## config.mk

```make
export PLATFORM = ihp-sg13g2
export DESIGN_NAME = univ_reg
export DESIGN_NICKNAME = d
export VERILOG_FILES = /design/src/rtl/univ_reg.sv
export SDC_FILE = /design/constraint.sdc
export NUM_CORES = 1
export LEC_CHECK = 0
export BUFFER_PORTS_ARGS = -buffer_cell sg13g2_buf_2
export CORE_MARGIN = 35
export CORE_UTILIZATION = 45
export CTS_CLUSTER_SIZE = 7
export DETAILED_ROUTE_END_ITERATION = 6
export PLACE_DENSITY_LB_ADDON = 0.12
export SYNTH_ARGS = -nofsm -noshare
export SYNTH_HDL_FRONTEND = slang
export SYNTH_SLANG_ARGS = --single-unit
export TNS_END_PERCENT = 1
```

## constraint.sdc

```tcl
create_clock -name clk -period 1.32 [get_ports clk]
set_input_delay 0 -clock clk [delete_from_list [all_inputs] [get_ports clk]]
set_output_delay 0 -clock clk [all_outputs]
set_load 0.005 [all_outputs]
```

## src/rtl/univ_reg.sv

```systemverilog
// -----------------------------------------------------------------------------
// univ_reg
//   Parametrised universal register. It holds WIDTH bits and gives an
//   eight-mode datapath stage: hold, parallel load, shift left/right with
//   serial in, rotate left/right, and increment/decrement. It also has a
//   registered carry/borrow/shift-out flag and a zero indicator.
//
//   Priority on each rising edge: reset > preset > (en && mode op) > hold.
//
// Parameters
//   WIDTH      : register width in bits, 2..64
//   RESET_VAL  : value loaded by reset
//   PRESET_VAL : value loaded by preset
//
// Ports
//   clk    in   rising-edge clock
//   reset  in   synchronous active-high reset (q <= RESET_VAL, co <= 0)
//   preset in   synchronous active-high preset (q <= PRESET_VAL, co <= 0)
//   en     in   clock enable for mode operations
//   mode   in   [2:0] operation select
//   d      in   [WIDTH-1:0] parallel load data
//   sin_l  in   serial in for shift-right (enters MSB)
//   sin_r  in   serial in for shift-left (enters LSB)
//   q      out  [WIDTH-1:0] register contents
//   co     out  registered carry/borrow/shift-out of the last operation
//   zero   out  combinational, 1 when q == 0
// -----------------------------------------------------------------------------
module univ_reg #(
  parameter int                 WIDTH      = 8,
  parameter logic [WIDTH-1:0]   RESET_VAL  = '0,
  parameter logic [WIDTH-1:0]   PRESET_VAL = '1
) (
  input  logic             clk,
  input  logic             reset,
  input  logic             preset,
  input  logic             en,
  input  logic [2:0]       mode,
  input  logic [WIDTH-1:0] d,
  input  logic             sin_l,
  input  logic             sin_r,
  output logic [WIDTH-1:0] q,
  output logic             co,
  output logic             zero
);

  localparam logic [2:0] MODE_HOLD = 3'b000;
  localparam logic [2:0] MODE_LOAD = 3'b001;
  localparam logic [2:0] MODE_SHL  = 3'b010;
  localparam logic [2:0] MODE_SHR  = 3'b011;
  localparam logic [2:0] MODE_ROL  = 3'b100;
  localparam logic [2:0] MODE_ROR  = 3'b101;
  localparam logic [2:0] MODE_INC  = 3'b110;
  localparam logic [2:0] MODE_DEC  = 3'b111;

  // Catch illegal widths at elaboration rather than building a broken shifter.
  generate
    if (WIDTH < 2 || WIDTH > 64) begin : g_bad_width
      $error("univ_reg: WIDTH must be in 2..64");
    end
  endgenerate

  logic [WIDTH-1:0] q_reg;
  logic [WIDTH-1:0] q_next;
  logic             co_reg;
  logic             co_next;

  // Candidate results for every mode. They are computed in parallel and
  // then picked by mode.
  logic [WIDTH-1:0] shl_val;
  logic [WIDTH-1:0] shr_val;
  logic [WIDTH-1:0] rol_val;
  logic [WIDTH-1:0] ror_val;
  logic [WIDTH:0]   inc_sum;
  logic [WIDTH:0]   dec_diff;

  // Per-bit neighbour wiring for the shift and rotate paths. The end bits
  // take the serial input (shift) or the opposite end bit (rotate).
  generate
    for (genvar gi = 0; gi < WIDTH; gi++) begin : g_bit
      if (gi == 0) begin : g_lsb
        assign shl_val[gi] = sin_r;
        assign rol_val[gi] = q_reg[WIDTH-1];
      end else begin : g_lsb_n
        assign shl_val[gi] = q_reg[gi-1];
        assign rol_val[gi] = q_reg[gi-1];
      end

      if (gi == WIDTH-1) begin : g_msb
        assign shr_val[gi] = sin_l;
        assign ror_val[gi] = q_reg[0];
      end else begin : g_msb_n
        assign shr_val[gi] = q_reg[gi+1];
        assign ror_val[gi] = q_reg[gi+1];
      end
    end
  endgenerate

  // Arithmetic is done one bit wider than the register. The extra bit is the
  // carry out of INC. For DEC the extra bit is set only when 0 - 1 wraps,
  // so it already reads as the borrow.
  assign inc_sum  = {1'b0, q_reg} + {{WIDTH{1'b0}}, 1'b1};
  assign dec_diff = {1'b0, q_reg} - {{WIDTH{1'b0}}, 1'b1};

  always_comb begin
    q_next  = q_reg;
    co_next = co_reg;
    if (en) begin
      case (mode)
        MODE_HOLD: begin
          q_next  = q_reg;
          co_next = 1'b0;
        end
        MODE_LOAD: begin
          q_next  = d;
          co_next = 1'b0;
        end
        MODE_SHL: begin
          q_next  = shl_val;
          co_next = q_reg[WIDTH-1];
        end
        MODE_SHR: begin
          q_next  = shr_val;
          co_next = q_reg[0];
        end
        MODE_ROL: begin
          q_next  = rol_val;
          co_next = q_reg[WIDTH-1];
        end
        MODE_ROR: begin
          q_next  = ror_val;
          co_next = q_reg[0];
        end
        MODE_INC: begin
          q_next  = inc_sum[WIDTH-1:0];
          co_next = inc_sum[WIDTH];
        end
        MODE_DEC: begin
          q_next  = dec_diff[WIDTH-1:0];
          co_next = dec_diff[WIDTH];
        end
        default: begin
          q_next  = q_reg;
          co_next = co_reg;
        end
      endcase
    end
  end

  always_ff @(posedge clk) begin
    if (reset) begin
      q_reg  <= RESET_VAL;
      co_reg <= 1'b0;
    end else if (preset) begin
      q_reg  <= PRESET_VAL;
      co_reg <= 1'b0;
    end else begin
      q_reg  <= q_next;
      co_reg <= co_next;
    end
  end

  assign q    = q_reg;
  assign co   = co_reg;
  assign zero = (q_reg == '0);

endmodule

```

==> results of run 1 <==
-- cells by family (layout without fill, tap and decap cells) --
kind of cell | Yosys count | after routing | synth area share [%]
AO/OA/AOI/OAI | 49 | 49 | 26.0
XOR/XNOR | 5 | 5 | 3.49
multiplexers | 4 | 4 | 3.49
AND/OR/NAND/NOR | 74 | 74 | 34.6
buffers and inverters | 21 | 61 | 10.8
flip-flops | 9 | 9 | 21.2
other | 1 | 9 | 0.349
-- worst reg2reg max path, stage delays in order, from the launching register on --
cell and delay, ps:
dfrbpq_1 220, or4_1 260, or3_1 180, buf_1 110, o21ai_1 100, nand3_1 110
nor2_1 90, nor3_1 50
-- layout by cell type (no fill, tap or decap), drive strengths merged --
cell type    count
nor3            10
and2             2
a21o             4
xor2             1
a22oi            5
dfrbpq           9
and3             1
or4              1
or2              2
xnor2            4
nand3            7
nor2            19
nor2b            1
nand2           10
nor4             7
a21oi           19
nand3b           3
inv              8
a221oi          10
mux2             4
and4             2
tiehi            9
or3              2
nand2b           7
buf             51
dlygate4sd3      2
o21ai           11
-- area by class of cell --
class	instances	area, um2	share of cell area [%]
clock buffer	3	27.2	1.13
clock inverter	1	5.44	0.225
inverter	7	38.1	1.58
multi-input combinational	132	1400	58.2
sequential	9	441	18.3
tie	9	65.3	2.70
timing repair buffer	50	434	18.0
-- what timing repair did --
item	CTS	global route
endpoints found under the hold margin	3	0
gates resized for setup	0	2
setup buffers	0	0
endpoints found under the setup margin	0	2
hold buffers	2	0
-- power groups by stage --
stage	Clock (mW)	Sequential (mW)	Combinational [mW]
floorplan	0	0.414	0.186
global placement	0	0.423	0.251
detailed placement	0	0.424	0.255
CTS	0.118	0.418	0.260
global route	0.128	0.420	0.289
finish	0.114	0.419	0.261
-- per-layer routing --
metal,track usage [%],vias up
Metal1,-,684
Metal2,9.32,601
Metal3,5.95,42
Metal4,0,0
Metal5,0,-
-- worst paths after layout --
path                                         from           endpoint  slack (ps)  cells past startpoint
worst min-delay path                           en    co$_SDFFE_PP0P_          70                      3
worst max-delay path            q[0]$_SDFFE_PP0P_  q[7]$_SDFFE_PP0P_         110                      7
worst min register to register    co$_SDFFE_PP0P_    co$_SDFFE_PP0P_         350                      2
worst max register to register  q[0]$_SDFFE_PP0P_  q[7]$_SDFFE_PP0P_         110                      7
-- metrics by stage --
| stage | worst slack (ps) | cell area, um2 | util [%] |
|---|---|---|---|
| after global placement | 116 | 2350 | 53.9 |
| after detailed placement | 109 | 2350 | 53.9 |
| after CTS | 86.1 | 2410 | 55.4 |
| final | 105 | 2410 | 55.5 |
| after floorplan | 194 | 2140 | - |
| after global routing | 31.1 | 2410 | 55.5 |
==> flow_summary.json, run 1 <==
{
  "syn_area_um2": 2080,
  "clockBufferDepth": 2,
  "overflow": 0,
  "antenna_found_initial": 0,
  "drv_fanout": 0,
  "cts_made_buffers": 3,
  "grt_max_degree": 9,
  "clock_power_share_pct": 14.4,
  "hold_viol_final": 0,
  "die_area_um2": 19000,
  "setup_tns_ps": 0,
  "yosysMostFrequentCell": "nor2_1",
  "netlist.area_leader.share_pct": 21.2,
  "rsz0062_at_grt": "no",
  "crit_type": "flop to flop",
  "finalCritPeriodShare_pct": 92.0,
  "power_switching_mw": 0.239,
  "power.leakage_nw": 131,
  "remaining_drc_errors": 0,
  "ios": 27,
  "cpPeakStageDelay_ps": 260,
  "hold_path.class": "primary input to flop",
  "netlist_instances": 163,
  "ant_nets": 0,
  "ys_types": 34,
  "slew_viol_final": 0,
  "synth.top_cells.by_count": "17 x nor2_1, 16 x a21oi_1, 11 x o21ai_1",
  "fmax_mhz": 823,
  "powerDensity_nw_per_um2": 329,
  "fin_hold_ws_ps": 67.5,
  "top_layer_used": "Metal4",
  "dp_hpwl_um": 4460,
  "num_rows": 17,
  "p_total_mw": 0.794,
  "detail_route.wl_per_cell_um": 25.8,
  "syn_area_per_cell_um2": 12.7,
  "synth_top_flop_cell": "dfrbpq_1",
  "crit_chain": "or4_1 -> or3_1 -> buf_1 -> o21ai_1 -> nand3_1 -> nor2_1 -> nor3_1",
  "largest_reg_flops": 8,
  "die_y_um": 138,
  "slowest_stage": "or4_1",
  "num_vias": 1327,
  "maxCapViolCount": 0,
  "cp-start-kind": "flop",
  "maxSlewHeadroom_pct": 91.0,
  "power_frac_seq_pct": 52.7,
  "p_comb_share_pct": 32.9,
  "yosys-top-cells-area": "dfrbpq_1 21%, a21oi_1 7.0%, a221oi_1 7.0%",
  "syn2layout_area_growth_pct": 16.2,
  "tightest_slew_ps": 226,
  "grt_pass1_vias": 1302,
  "seq_area_frac_synth_pct": 21.2,
  "initial_core_util_pct": 47.8,
  "nFillCells": 261,
  "nets": 229,
  "crit_fanout": 5,
  "cp_num_buf_inv": 1,
  "post_route_cells_drive_above_1_share_pct": 20.9,
  "via_per_inst": 6.29,
  "dr.pass1.iters": 4,
  "setup_viol": 0,
  "die_x_um": 138,
  "clockRootBuffer": "buf_2",
  "clock_sinks": 9,
  "drt_wl_total_um": 5440,
  "grt_usage_pct": 3.73,
  "core_um2": 4350,
  "cp_data_arrival_time_ps": 1280,
  "end_kind": "flop",
  "cp_top_family": "simple AND/OR/NAND/NOR gates",
  "synth_top_area_cell": "dfrbpq_1",
  "switching_share_pct": 30.1,
  "fin_crit_ps": 1210,
  "htree_num_levels": 1,
  "clk_pin_slew_worst_paths_ps": 70,
  "clk_latency_ps": 170,
  "p_int_mw": 0.555,
  "grt_pass1_wl_um": 8480,
  "route.metal3.wl_um": 2380,
  "wl_metal2_um": 2830,
  "max-vdd-ir-drop_uv": 1730,
  "status": "finished, final reports clean",
  "n_tap_cell": 0,
  "io_buffers": 26,
  "gp_congestion": 0.503,
  "synth-seq-cells": 9,
  "cts_tree": "done",
  "first_iter_violations": 103,
  "route.metal4.wl_um": 234,
  "fin_skew_ps": 13.0,
  "critical_path_required_ps": 1380,
  "diodes": 0,
  "ys.warnings.count": 1,
  "final_cells": 211,
  "place_inst": 205
}
Note: power is estimated with default switching activity, not from simulation.
==> inputs of run 2 (changes only) <==
RECOVER_POWER = 100   (was unset)
SLEW_MARGIN = 20   (was unset)
==> flow_summary.json, run 2 (synthesis gave the netlist of run 1 again) <==
{
  "status": "finished, final reports clean",
  "num_rows": 17,
  "ios": 27,
  "grt_usage_pct": 3.73,
  "clock_sinks": 9,
  "hold_viol_final": 0,
  "slew_viol_final": 0,
  "clk_latency_ps": 170,
  "clockBufferDepth": 2,
  "io_buffers": 26,
  "post_route_cells_drive_above_1_share_pct": 15.2,
  "die_area_um2": 19000,
  "cp_data_arrival_time_ps": 1280,
  "top_layer_used": "Metal4",
  "clk_pin_slew_worst_paths_ps": 70,
  "drv_fanout": 0,
  "largest_reg_flops": 8,
  "cts_made_buffers": 3,
  "first_iter_violations": 71,
  "crit_fanout": 5,
  "slowest_stage": "or4_1",
  "drt_wl_total_um": 5430,
  "max-vdd-ir-drop_uv": 2310,
  "ant_nets": 0,
  "crit_chain": "or4_1 -> or3_1 -> buf_1 -> o21ai_1 -> nand3_1 -> nor2_1 -> nor3_1",
  "finalCritPeriodShare_pct": 91.8,
  "die_y_um": 138,
  "final_common_cell": "buf_1",
  "cts_tree": "done",
  "die_x_um": 138,
  "grt_pass1_wl_um": 8480,
  "cp-start-kind": "flop",
  "core_um2": 4350,
  "maxCapViolCount": 0,
  "fin_skew_ps": 13.5,
  "dr.pass1.iters": 4,
  "power.leakage_nw": 130,
  "route.metal3.wl_um": 2370,
  "fmax_mhz": 826,
  "grt_pass1_vias": 1302,
  "dp_hpwl_um": 4460,
  "grt_max_degree": 9,
  "num_vias": 1337,
  "overflow": 0,
  "powerDensity_nw_per_um2": 329,
  "layout_common_cells": "30 x buf_1, 21 x buf_2, 17 x nor2_1, 17 x a21oi_1, 11 x o21ai_1",
  "syn2layout_area_growth_pct": 15.0,
  "postCtsSetupRepairBufs": 0,
  "fin_crit_ps": 1210,
  "worstSetupStartpoint": "q[0]$_SDFFE_PP0P_",
  "end_kind": "flop",
  "final_cells": 211,
  "rsz0062_at_grt": "no",
  "maxSlewHeadroom_pct": 89.5,
  "setup_tns_ps": 0,
  "cpPeakStageDelay_ps": 260,
  "nets": 229,
  "critical_path_required_ps": 1380,
  "detail_route.wl_per_cell_um": 25.7,
  "wl_metal2_um": 2860,
  "htree_num_levels": 1,
  "via_per_inst": 6.34,
  "route.metal4.wl_um": 206,
  "diodes": 0,
  "seq_area_um2": 441,
  "antenna_found_initial": 0,
  "n_tap_cell": 0,
  "gp_congestion": 0.503,
  "hold_path.class": "primary input to flop",
  "setup_viol": 0,
  "clockRootBuffer": "buf_2",
  "nFillCells": 268,
  "initial_core_util_pct": 47.8,
  "multiInputGateArea_um2": 1400,
  "crit_type": "flop to flop",
  "remaining_drc_errors": 0,
  "min_from": "en",
  "place_inst": 205,
  "rr_startpoint": "q[0]$_SDFFE_PP0P_",
  "tightest_slew_ps": 263
}
## run 2: cell count changes in the layout (fill, tap and decap cells not counted)
cell	change
buf_2	-11
buf_1	+11
a21oi_1	+1
a21oi_2	-1
## run 2: critical path, delay by kind of cell, from the launching register on
kind                   cells  cell delay [ps]
AND/OR/NAND/NOR            5              680
flip-flops                 1              220
buffers and inverters      1              110
AO/OA/AOI/OAI              1               90
## run 2: path summary, 6_finish.rpt
path,endpoint,slack (ps),cells after the start
setup reg to reg,q[7]$_SDFFE_PP0P_,110,7
setup / recovery,q[7]$_SDFFE_PP0P_,110,7
hold / removal,co$_SDFFE_PP0P_,70,3
hold reg to reg,co$_SDFFE_PP0P_,350,2
## run 2: final cells by class
type                    instances  share of cell area (%)
clock buffers                   3                    1.14
clock inverters                 1                   0.228
inverters                       7                    1.59
multi-input cells             132                    58.5
flip-flops and latches          9                    18.5
tie cells                       9                    2.73
repair buffers                 50                    17.3
## run 2: power by group
group          internal [mW]  switching, mW
logic                  0.109          0.146
registers              0.393         0.0250
clock network         0.0477         0.0670
total                  0.550          0.238
## run 2: per-stage QoR
step | instance area [um2] | power, mW | util (%) | setup slack (ps) | hold WS, ps
3_5_place_dp | 2350 | 0.678 | 53.9 | 109 | 169
4_1_cts | 2410 | 0.795 | 55.4 | 86.1 | 65.3
5_1_grt | 2390 | 0.830 | 54.9 | 26.9 | 82.0
2_1_floorplan | 2140 | 0.600 | - | 194 | 57.8
6_report | 2390 | 0.787 | 54.9 | 109 | 66.6
3_3_place_gp | 2350 | 0.674 | 53.9 | 116 | 168
## run 2: layer usage
metal	up-vias	global-route usage, %
Metal5	-	0
Metal4	0	0
Metal3	49	5.95
Metal2	605	9.32
Metal1	683	-
## run 2: timing repair
item,4_1_cts,5_1_grt
endpoints found under the setup margin,0,2
hold buffers,2,0
resized for setup,0,2
endpoints found under the hold margin,3,0
